[config.mk]
export PLATFORM = asap7
export DESIGN_NAME = fuzzy_risk_engine
export DESIGN_NICKNAME = d
export VERILOG_FILES = /design/src/rtl/fuzzy_risk_engine.sv
export SDC_FILE = /design/constraint.sdc
export NUM_CORES = 1
export LEC_CHECK = 0
export ABC_CLOCK_PERIOD_IN_PS = 1250
export BUFFER_PORTS_ARGS = -buffer_cell BUFx2_ASAP7_75t_R
export CORE_UTILIZATION = 64
export CORNER = TC
export DETAILED_ROUTE_END_ITERATION = 7
export HOLD_SLACK_MARGIN = 3.0
export PLACE_DENSITY = 0.84
export SLEW_MARGIN = 20
export SYNTH_ARGS = -nofsm -noshare
export SYNTH_HDL_FRONTEND = slang
export SYNTH_SLANG_ARGS = --single-unit
[constraint.sdc]
# times in ps, capacitances in fF
create_clock -name clk -period 1250 [get_ports clk]
set_input_delay 312.5 -clock clk [delete_from_list [all_inputs] [get_ports clk]]
set_output_delay 312.5 -clock clk [all_outputs]
set_load 2 [all_outputs]
[src/rtl/fuzzy_risk_engine.sv]
// Two-input fuzzy risk estimator: triangular/shoulder membership, 9-rule min/max
// inference, weighted-singleton defuzzification by a bit-serial divider, hysteretic alarm.
module fuzzy_risk_engine #(
    parameter int W         = 8,
    parameter int RSH       = 4,
    parameter int C_LO      = 30,
    parameter int C_MED     = 50,
    parameter int C_HI      = 70,
    parameter int OUT_L     = 20,
    parameter int OUT_M     = 50,
    parameter int OUT_H     = 90,
    parameter int ALARM_ON  = 75,
    parameter int ALARM_OFF = 60
) (
    input  logic         clk,
    input  logic         rst_n,
    input  logic         in_valid,
    output logic         in_ready,
    input  logic [W-1:0] in_rain,
    input  logic [W-1:0] in_soil,
    output logic         out_valid,
    input  logic         out_ready,
    output logic [W-1:0] out_risk,
    output logic         out_norule,
    output logic         out_alarm
);
    localparam int G  = 1 << RSH;
    localparam int GW = RSH + 1;
    localparam int DW = RSH + 3;
    localparam int NW = W + DW;
    localparam int CW = $clog2(W + 1);

    typedef enum logic [2:0] {IDLE, FUZZ, RULE, DIV, DONE} state_t;

    function automatic logic [GW-1:0] grade_low(input logic [W-1:0] x);
        int xi;
        xi = int'(x);
        if (xi <= C_LO) return GW'(G);
        if (xi < C_LO + G) return GW'(G - (xi - C_LO));
        return '0;
    endfunction

    function automatic logic [GW-1:0] grade_high(input logic [W-1:0] x);
        int xi;
        xi = int'(x);
        if (xi >= C_HI) return GW'(G);
        if (xi > C_HI - G) return GW'(G - (C_HI - xi));
        return '0;
    endfunction

    function automatic logic [GW-1:0] grade_med(input logic [W-1:0] x);
        int d;
        d = int'(x) - C_MED;
        if (d < 0) d = -d;
        if (d < G) return GW'(G - d);
        return '0;
    endfunction

    function automatic logic [GW-1:0] gmin(input logic [GW-1:0] a, input logic [GW-1:0] b);
        return (a < b) ? a : b;
    endfunction

    function automatic logic [GW-1:0] gmax(input logic [GW-1:0] a, input logic [GW-1:0] b);
        return (a > b) ? a : b;
    endfunction

    function automatic logic alarm_next(input logic [W-1:0] r, input logic prev);
        if (int'(r) >= ALARM_ON) return 1'b1;
        if (int'(r) < ALARM_OFF) return 1'b0;
        return prev;
    endfunction

    state_t          state_q, state_d;
    logic [W-1:0]    rain_q, rain_d, soil_q, soil_d;
    logic [GW-1:0]   lr_q, lr_d, mr_q, mr_d, hr_q, hr_d;
    logic [GW-1:0]   ls_q, ls_d, ms_q, ms_d, hs_q, hs_d;
    logic [NW-1:0]   num_q, num_d;
    logic [DW-1:0]   den_q, den_d;
    logic [DW-1:0]   rem_q, rem_d;
    logic [W-1:0]    quo_q, quo_d;
    logic [CW-1:0]   cnt_q, cnt_d;
    logic [W-1:0]    risk_q, risk_d;
    logic            norule_q, norule_d, alarm_q, alarm_d;

    logic [GW-1:0]   w_l, w_m, w_h;
    logic [NW-1:0]   num_rule;
    logic [DW-1:0]   den_rule;
    logic [DW:0]     trial;
    logic            ge;
    logic [DW-1:0]   rem_step;
    logic [W-1:0]    quo_step;

    // Rule base: a level is chosen by how "wet" the pair is overall
    always_comb begin
        w_l = gmax(gmax(gmin(lr_q, ls_q), gmin(lr_q, ms_q)), gmin(mr_q, ls_q));
        w_m = gmax(gmax(gmin(lr_q, hs_q), gmin(mr_q, ms_q)), gmin(hr_q, ls_q));
        w_h = gmax(gmax(gmin(mr_q, hs_q), gmin(hr_q, ms_q)), gmin(hr_q, hs_q));
        num_rule = NW'(w_l) * NW'(OUT_L) + NW'(w_m) * NW'(OUT_M) + NW'(w_h) * NW'(OUT_H);
        den_rule = DW'(w_l) + DW'(w_m) + DW'(w_h);
    end

    // Restoring division step; the remainder starts at num>>W, which is always < den
    always_comb begin
        trial    = {rem_q, quo_q[W-1]};
        ge       = (trial >= {1'b0, den_q});
        rem_step = ge ? (trial[DW-1:0] - den_q) : trial[DW-1:0];
        quo_step = {quo_q[W-2:0], ge};
    end

    always_comb begin
        state_d  = state_q;
        rain_d   = rain_q;
        soil_d   = soil_q;
        lr_d     = lr_q;
        mr_d     = mr_q;
        hr_d     = hr_q;
        ls_d     = ls_q;
        ms_d     = ms_q;
        hs_d     = hs_q;
        num_d    = num_q;
        den_d    = den_q;
        rem_d    = rem_q;
        quo_d    = quo_q;
        cnt_d    = cnt_q;
        risk_d   = risk_q;
        norule_d = norule_q;
        alarm_d  = alarm_q;
        case (state_q)
            IDLE: begin
                if (in_valid) begin
                    rain_d  = in_rain;
                    soil_d  = in_soil;
                    state_d = FUZZ;
                end
            end
            FUZZ: begin
                lr_d    = grade_low(rain_q);
                mr_d    = grade_med(rain_q);
                hr_d    = grade_high(rain_q);
                ls_d    = grade_low(soil_q);
                ms_d    = grade_med(soil_q);
                hs_d    = grade_high(soil_q);
                state_d = RULE;
            end
            RULE: begin
                num_d = num_rule;
                den_d = den_rule;
                if (den_rule == '0) begin
                    risk_d   = '0;
                    norule_d = 1'b1;
                    alarm_d  = alarm_next('0, alarm_q);
                    state_d  = DONE;
                end else begin
                    norule_d = 1'b0;
                    rem_d    = num_rule[NW-1:W];
                    quo_d    = num_rule[W-1:0];
                    cnt_d    = '0;
                    state_d  = DIV;
                end
            end
            DIV: begin
                rem_d = rem_step;
                quo_d = quo_step;
                cnt_d = cnt_q + CW'(1);
                if (cnt_q == CW'(W - 1)) begin
                    risk_d  = quo_step;
                    alarm_d = alarm_next(quo_step, alarm_q);
                    state_d = DONE;
                end
            end
            DONE: begin
                if (out_ready) state_d = IDLE;
            end
            default: state_d = IDLE;
        endcase
    end

    always_ff @(posedge clk or negedge rst_n) begin
        if (!rst_n) begin
            state_q  <= IDLE;
            rain_q   <= '0;
            soil_q   <= '0;
            lr_q     <= '0;
            mr_q     <= '0;
            hr_q     <= '0;
            ls_q     <= '0;
            ms_q     <= '0;
            hs_q     <= '0;
            num_q    <= '0;
            den_q    <= '0;
            rem_q    <= '0;
            quo_q    <= '0;
            cnt_q    <= '0;
            risk_q   <= '0;
            norule_q <= 1'b0;
            alarm_q  <= 1'b0;
        end else begin
            state_q  <= state_d;
            rain_q   <= rain_d;
            soil_q   <= soil_d;
            lr_q     <= lr_d;
            mr_q     <= mr_d;
            hr_q     <= hr_d;
            ls_q     <= ls_d;
            ms_q     <= ms_d;
            hs_q     <= hs_d;
            num_q    <= num_d;
            den_q    <= den_d;
            rem_q    <= rem_d;
            quo_q    <= quo_d;
            cnt_q    <= cnt_d;
            risk_q   <= risk_d;
            norule_q <= norule_d;
            alarm_q  <= alarm_d;
        end
    end

    assign in_ready   = (state_q == IDLE);
    assign out_valid  = (state_q == DONE);
    assign out_risk   = risk_q;
    assign out_norule = norule_q;
    assign out_alarm  = alarm_q;

endmodule

==> reports/results.ini, run 1 <==
[run_status]
status=finished, final reports clean

[job]
max_cap_viol_count=0

[global_route]
grt_max_degree=54
grt_pass1_wl_um=4350
grt_pass1_vias=9026
grt.total_usage_pct=12.2
grt_remaining_overflow=0

[place]
port_buffers=31
gp_congestion=0.604
dp_hpwl_um=2100

[cts]
numCtsBuffers=9
clkSinkCount=85
clkSlewWorstSetupHoldPaths_ps=27
hold_buffers=0
insertion_delay_ps=67
cts_setup_buffers=0
htreeDepth=3
cts.repair.resized=0
clockBufferDepth=2
root_buffer=BUFx4
cts_tree=done

[die]
die_area_um2=272
dieHeight_um=16.5
start_util_pct=65.0
core_um2=207
die_x_um=16.5
fp-row-count=53
ios=32

[layout]
num_antenna_cells=0
nFillCells=1063
seq_area_um2=32.2
final_cell_mix=INVx1 (117), AO21x1 (105), DFFASRHQNx1 (85), TIEHIx1 (85), OA21x2 (64)
nNetsFinal=1207
area_growth_pct=4.63
final_common_cell=INVx1
multi_input_area_um2=91.5
drive_gt1_share_pct=28.6

[logic_synthesis]
synth.distinct_cells=53
yosys_most_used_dff=DFFASRHQNx1
synthesis.area_um2=135
ys_warn_count=1
avgSynthCellArea_um2=0.124
ys_async_sr_fraction_pct=100
syn_inst=1086
yosys_register_bits=85
synth.yosys.seq_area_share_pct=23.9

[worst_hold_path]
min_path_cells=1
hold_end=out_risk[0]
hold_path.class=flip-flop to flip-flop
holdCritStartpoint=out_risk[0]

[routing]
routed_via_density=8.10
drcViolationCount=0
drt_pass1_iterations=4
wl_m4_um=253
vias=10300
wl_m3_um=1440
totalWireLength_um=2680
drtIter0Drc=312
m2_length_um=934
routedWlPerCell_um=2.12
antenna_left=0

[timing]
slew_violations=0
fmax_mhz=870
hold_viol=0
fin_setup_tns_ps=0
post-route-min-period_ps=1150
slew_headroom_pct=38.1
skew_ps=6.14
period_share_pct=92.0
worst_pin_slew_ps=198
setup_viol=0
rsz0062_at_grt=no

[worst_setup_path]
cp_data_arrival_time_ps=1199
timing.rr.end=rem_q[2]
rr_startpoint=mr_q[4]
worstRegToRegCells=27
worst-endpoint-required_ps=1299
path_class=flip-flop to flip-flop
critPathMaxFanout=14
critPathCaptureType=flip-flop
cp-start-kind=flip-flop
r2r_setup_slack_ps=100

==> per-stage QoR <==
stage	instance area [um2]	util (%)	hold slack (ps)	worst slack, ps	std cells
after floorplan	138	-	54.8	232	1170
after global placement	139	67.2	56.6	148	1251
after detailed placement	139	67.2	56.7	118	1251
after CTS	141	68.0	55.5	114	1266
after global routing	141	68.0	57.5	60.1	1266
final	141	68.0	55.3	100	1266
==> cells by family after synthesis <==
kind of cell	synth area share, %
other	0.0325
buffers and inverters	8.03
adder cells (fa/ha/maj)	6.36
XOR/XNOR	5.73
flip-flops	23.9
AO/OA/AOI/OAI	33.2
AND/OR/NAND/NOR	22.7
==> worst max-delay path, cell delays in order (launching register included) <==
cell,delay [ps]
DFFASRHQNx1,108
INVx2,52
AOI22x1,29
NAND3x1,43
NAND2x2,28
OA221x2,45
MAJx2,30
AO221x1,37
AND2x2,33
OA211x2,36
AO31x2,32
OR3x1,38
AND2x4,28
INVx2,19
XNOR2x2,47
NAND2x1,21
FAx1,61
OA21x2,31
FAx1,65
FAx1,78
FAx1,54
INVx1,21
MAJx2,33
MAJx2,30
FAx1,56
NAND2x1,21
OA211x2,32
AO21x1,17
==> flip-flops by register name, summed over array words and instances, names as in the netlist, 4 cells and up <==
signal	count
hr_q	5
mr_q	5
soil_q	8
quo_q	8
out_risk	8
ls_q	5
lr_q	5
rem_q	7
cnt_q	4
hs_q	5
ms_q	5
rain_q	8
den_q	7
==> synth_stat cells, drive strengths merged (7+ instances only) <==
library cell,n,share of area [%]
BUF,61,3.7
OA211,37,3.2
XNOR2,37,4.4
OA22,10,1.1
AND2,46,3.0
OR4,19,1.5
AND3,47,3.1
NOR2,58,3.8
AOI22,16,1.7
NAND2,58,3.8
OAI22,19,2.1
OR2,23,1.5
INV,129,4.4
OR3,54,3.5
AOI21,27,2.3
AO221,9,0.97
DFFASRHQN,85,24
XOR2,11,1.3
OAI21,33,2.9
AO22,27,2.7
AO21,105,6.8
FA,31,4.7
AND4,16,1.2
MAJ,17,1.7
OA21,64,4.9
AOI211,7,0.91
==> metal layers <==
metal / share of wire (%) / vias up / track usage (%)
M1: - / 3838 / -
M2: 35 / 5656 / 28.6
M3: 54 / 700 / 26.7
M4: 9.4 / 60 / 1.82
M5: 1.8 / 0 / 1.94
M6: 0 / 0 / 0
M7: 0 / - / 0
==> layout make-up <==
cell class | instances | area share, %
Sequential cell | 85 | 22.9
Tie cell | 85 | 2.64
Inverter | 129 | 4.18
Multi-Input combinational cell | 810 | 65.0
Clock buffer | 11 | 0.922
Clock inverter | 4 | 0.269
Tap cell | 106 | 2.20
Timing Repair Buffer | 36 | 1.92
==> worst max-delay path by stage <==
| stage | from | end | slack, ps | cells after the start |
|---|---|---|---|---|
| 5_1_grt | mr_q[4] | rem_q[2] | 60 | 27 |
| 2_1_floorplan | ms_q[2] | rem_q[3] | 232 | 27 |
| 3_3_place_gp | mr_q[4] | rem_q[2] | 148 | 27 |
| 4_1_cts | mr_q[4] | rem_q[2] | 114 | 27 |
| 6_report | mr_q[4] | rem_q[2] | 100 | 27 |
| 3_5_place_dp | mr_q[4] | rem_q[2] | 118 | 27 |
Power of run 1 is not shown: default switching activity piles up to over one toggle a cycle in this logic, so the estimate is an artifact.
==> inputs of run 2 (changes only) <==
Settings changed: PLACE_DENSITY 0.84 to 0.94.
==> reports/results.ini, run 2 (synthesis results as in run 1) <==
[die]
core_um2=207  ; unchanged
die_area_um2=272  ; unchanged
start_util_pct=65.0  ; unchanged
die_x_um=16.5  ; unchanged
ios=32  ; unchanged
dieHeight_um=16.5  ; unchanged
fp-row-count=53  ; unchanged

[layout]
nNetsFinal=1208  ; +0.083%
drive_gt1_share_pct=28.7  ; +0.12 points
nFillCells=913  ; -14%
seq_area_um2=32.2  ; unchanged
multi_input_area_um2=91.5  ; unchanged
final_cell_mix=INVx1 (117), AO21x1 (105), DFFASRHQNx1 (85), TIEHIx1 (85), OA21x2 (64)
area_growth_pct=4.87
num_antenna_cells=0  ; unchanged
final_common_cell=INVx1

[worst_setup_path]
cp_data_arrival_time_ps=1205  ; +7 ps
crit_path_max_incr_delay_ps=111  ; +3 ps
critical_path.top_delay_family=adder cells
crit_top_cell=FAx1
worst-endpoint-required_ps=1299  ; about the same
critPathMaxFanout=14  ; unchanged
critical_path.slowest_cell=DFFASRHQNx1
critPathBufInv=3  ; unchanged
cp-start-kind=flip-flop
path_class=flip-flop to flip-flop
critPathCaptureType=flip-flop

[timing]
post-route-min-period_ps=1156  ; +6.25 ps
slew_violations=0  ; unchanged
worst_pin_slew_ps=203  ; +4.74 ps
fin_setup_tns_ps=0  ; unchanged
hold_viol=0  ; unchanged
period_share_pct=92.5  ; +0.50 points
setup_viol=0  ; unchanged
fmax_mhz=865  ; -0.54%
skew_ps=6.73  ; +0.586 ps
slew_headroom_pct=36.6  ; -1.5 points
rsz0062_at_grt=no

[routing]
drtIter0Drc=284  ; -9.0%
drt_pass1_iterations=4  ; unchanged
wl_m4_um=313  ; +24%
routed_via_density=8.30  ; +2.5%
routedWlPerCell_um=2.16  ; +2.2%
m2_length_um=852  ; -8.8%
antenna_left=0  ; unchanged
totalWireLength_um=2740  ; +2.3%
drcViolationCount=0  ; unchanged
wl_m3_um=1520  ; +5.6%
vias=10500  ; +2.7%

[cts]
numCtsBuffers=9  ; unchanged
htreeDepth=3  ; unchanged
clockBufferDepth=2  ; unchanged
root_buffer=BUFx4
clkSlewWorstSetupHoldPaths_ps=28  ; about the same
cts_tree=done
cts_setup_buffers=0  ; unchanged
clkSinkCount=85  ; unchanged
hold_buffers=0  ; unchanged
insertion_delay_ps=68  ; about the same
cts.repair.resized=0  ; unchanged

[global_route]
grt.total_usage_pct=12.4  ; +0.15 points
grt_max_degree=53  ; -1.9%
grt_pass1_vias=9203  ; +2.0%
grt_pass1_wl_um=4420  ; +1.5%
grt_remaining_overflow=0  ; unchanged

[place]
dp_hpwl_um=2130  ; +1.2%
gp_congestion=0.613  ; +1.5%
port_buffers=31  ; unchanged

[run_status]
status=finished, final reports clean

[worst_hold_path]
hold_path.class=flip-flop to flip-flop

[job]
max_cap_viol_count=0  ; unchanged

## run 2: cell types whose count changed in the layout (fill, tap and decap cells not counted), sizes merged
| cell | previous run | this run |
|---|---|---|
| BUF | 47 | 48 |
| CKINVDC | 0 | 1 |
## run 2: worst paths after layout
path	from	endpoint	slack (ps)	depth (start not counted)
setup / recovery	mr_q[4]	rem_q[2]	94	27
setup reg to reg	mr_q[4]	rem_q[2]	94	27
min in group asynchronous	rst_n	soil_q[3]	264	1
hold / removal	out_risk[1]	out_risk[1]	56	1
hold reg to reg	out_risk[1]	out_risk[1]	56	1
max in group asynchronous	rst_n	den_q[2]	841	2
## run 2: per-layer routing
| metal | global-route usage [%] | up-vias | share of wire, % |
|---|---|---|---|
| M1 | - | 3838 | - |
| M7 | 0 | - | 0 |
| M3 | 28.4 | 891 | 56 |
| M5 | 1.82 | 4 | 1.8 |
| M4 | 1.80 | 78 | 11 |
| M2 | 27.4 | 5719 | 31 |
| M6 | 0 | 0 | 0.073 |
## run 2: final cells by class
class                   count  area share [%]
clock buffers              11           0.847
flip-flops and latches     85            22.8
tie cells                  85            2.63
repair buffers             37            1.97
clock inverters             5           0.516
well taps                 106            2.19
multi-input cells         810            64.8
inverters                 129            4.17
## run 2: per-stage QoR
stage | hold WS, ps | worst slack (ps) | utilization, % | area, um2 | cells
2_1_floorplan | 54.8 | 232 | - | 138 | 1170
3_3_place_gp | 56.4 | 149 | 67.2 | 139 | 1252
3_5_place_dp | 57.3 | 114 | 67.2 | 139 | 1252
4_1_cts | 55.9 | 110 | 68.2 | 141 | 1268
5_1_grt | 57.9 | 58.5 | 68.2 | 141 | 1268
6_report | 56.3 | 93.9 | 68.2 | 141 | 1268
Power of run 2 is left out for the same reason.
==> inputs of run 3 (changes only) <==
Settings changed: CORE_ASPECT_RATIO set to 1.5, CTS_CLUSTER_SIZE set to 30.
==> reports/results.ini, run 3 (synthesis results as in run 1) <==
[worst_setup_path]
rr_startpoint=mr_q[4]
cp_num_cells=27  ; unchanged
crit_top_cell=FAx1
worst-endpoint-required_ps=1303  ; +4 ps
critical_path.top_delay_family=adder cells
critPathCaptureType=flip-flop
worstRegToRegCells=27  ; unchanged
path_class=flip-flop to flip-flop
r2r_setup_slack_ps=104  ; +10 ps
timing.rr.end=rem_q[2]
crit_path_max_incr_delay_ps=108  ; -2 ps
critical_path.slowest_cell=DFFASRHQNx1
critPathMaxFanout=14  ; unchanged
cp-start-kind=flip-flop
cp_data_arrival_time_ps=1199  ; -6 ps
critPathBufInv=3  ; unchanged

[job]
max_cap_viol_count=0  ; unchanged

[timing]
period_share_pct=91.7  ; -0.83 points
worst_pin_slew_ps=211  ; +8.22 ps
rsz0062_at_grt=no
hold_viol=0  ; unchanged
skew_ps=5.82  ; -0.905 ps
setup_viol=0  ; unchanged
fmax_mhz=873  ; +0.90%
post-route-min-period_ps=1146  ; -10.3 ps
fin_setup_tns_ps=0  ; unchanged
fin_ws_ps=104  ; +10.3 ps
slew_headroom_pct=34.0  ; -2.6 points
slew_violations=0  ; unchanged

[routing]
routed_via_density=8.03  ; -3.4%
drcViolationCount=0  ; unchanged
vias=10400  ; -1.3%
routedWlPerCell_um=2.20  ; +1.7%
totalWireLength_um=2850  ; +3.8%
antenna_left=0  ; unchanged
drtIter0Drc=243  ; -14%
drt_pass1_iterations=4  ; unchanged

[die]
die_x_um=13.8  ; -16%
dieHeight_um=19.8  ; +20%
start_util_pct=65.1  ; +0.16 points
fp-row-count=65  ; +23%
core_um2=207  ; -0.24%
die_area_um2=273  ; +0.44%
ios=32  ; unchanged

[cts]
clockBufferDepth=2  ; unchanged
clkSlewWorstSetupHoldPaths_ps=29  ; about the same
numCtsBuffers=9  ; unchanged
cts_setup_buffers=0  ; unchanged
clkSinkCount=85  ; unchanged
insertion_delay_ps=68  ; about the same
root_buffer=BUFx4
cts.repair.resized=0  ; unchanged
cts_tree=done
htreeDepth=3  ; unchanged
hold_buffers=0  ; unchanged

[worst_hold_path]
hold_end=out_risk[0]
hold_path.class=flip-flop to flip-flop
holdCritStartpoint=out_risk[0]
min_path_cells=1  ; unchanged

[global_route]
m3_usage_pct=31.7  ; +3.2 points
grtUsagem4_pct=2.22  ; +0.41 points
grt.busiest_layer=M3
grt_remaining_overflow=0  ; unchanged
grt_pass1_wl_um=4550  ; +3.0%
grt.total_usage_pct=12.8  ; +0.42 points
use_m2_pct=21.7  ; -5.8 points
grt_pass1_vias=9645  ; +4.8%
grt_max_degree=56  ; +5.7%

[run_status]
status=finished, final reports clean

[layout]
stdcell_count=1295  ; +2.1%
area_growth_pct=5.83
nNetsFinal=1211  ; +0.25%
num_antenna_cells=0  ; unchanged
final_cell_mix=INVx1 (117), AO21x1 (105), DFFASRHQNx1 (85), TIEHIx1 (85), OA21x2 (64)
nFillCells=971  ; +6.4%
drive_gt1_share_pct=28.9  ; +0.18 points
final_common_cell=INVx1

[place]
port_buffers=31  ; unchanged
dp_cells=1279  ; +2.2%
pre_cts_ws_ps=115  ; +1.01 ps
dp_hpwl_um=2320  ; +9.1%
gp_congestion=0.690  ; +12%

[run 3: worst max-delay path by stage]
stage                        from        to
after floorplan           ms_q[2]  rem_q[3]
after global routing      mr_q[4]  rem_q[2]
after CTS                 mr_q[4]  rem_q[2]
after detailed placement  mr_q[4]  rem_q[2]
final                     mr_q[4]  rem_q[2]
after global placement    mr_q[4]  rem_q[2]
[run 3: routing by layer]
layer | up-vias | wire length, um | share of wire, %
M5 | 0 | 199 | 7.0
M1 | 3846 | - | -
M2 | 5670 | 751 | 26
M7 | - | 0 | 0
M4 | 141 | 243 | 8.5
M6 | 0 | 0 | 0
M3 | 736 | 1650 | 58
[run 3: area by class of cell]
type	count	area (um2)	share of cell area [%]
clock buffer	12	1.37	0.962
clock inverter	4	0.875	0.614
inverter	129	5.89	4.14
multi-input combinational	810	91.5	64.3
sequential	85	32.2	22.6
tap	130	3.79	2.66
tie	85	3.72	2.61
timing repair buffer	40	3.05	2.14
[run 3: through the flow]
step / util (%) / cell area [um2] / hold WS [ps]
after floorplan: - / 138 / 54.8
after global routing: 68.9 / 142 / 57.0
final: 68.9 / 142 / 55.1
after detailed placement: 67.9 / 140 / 56.9
after global placement: 67.9 / 140 / 56.6
after CTS: 68.9 / 142 / 55.5
Power of run 3 is left out for the same reason.
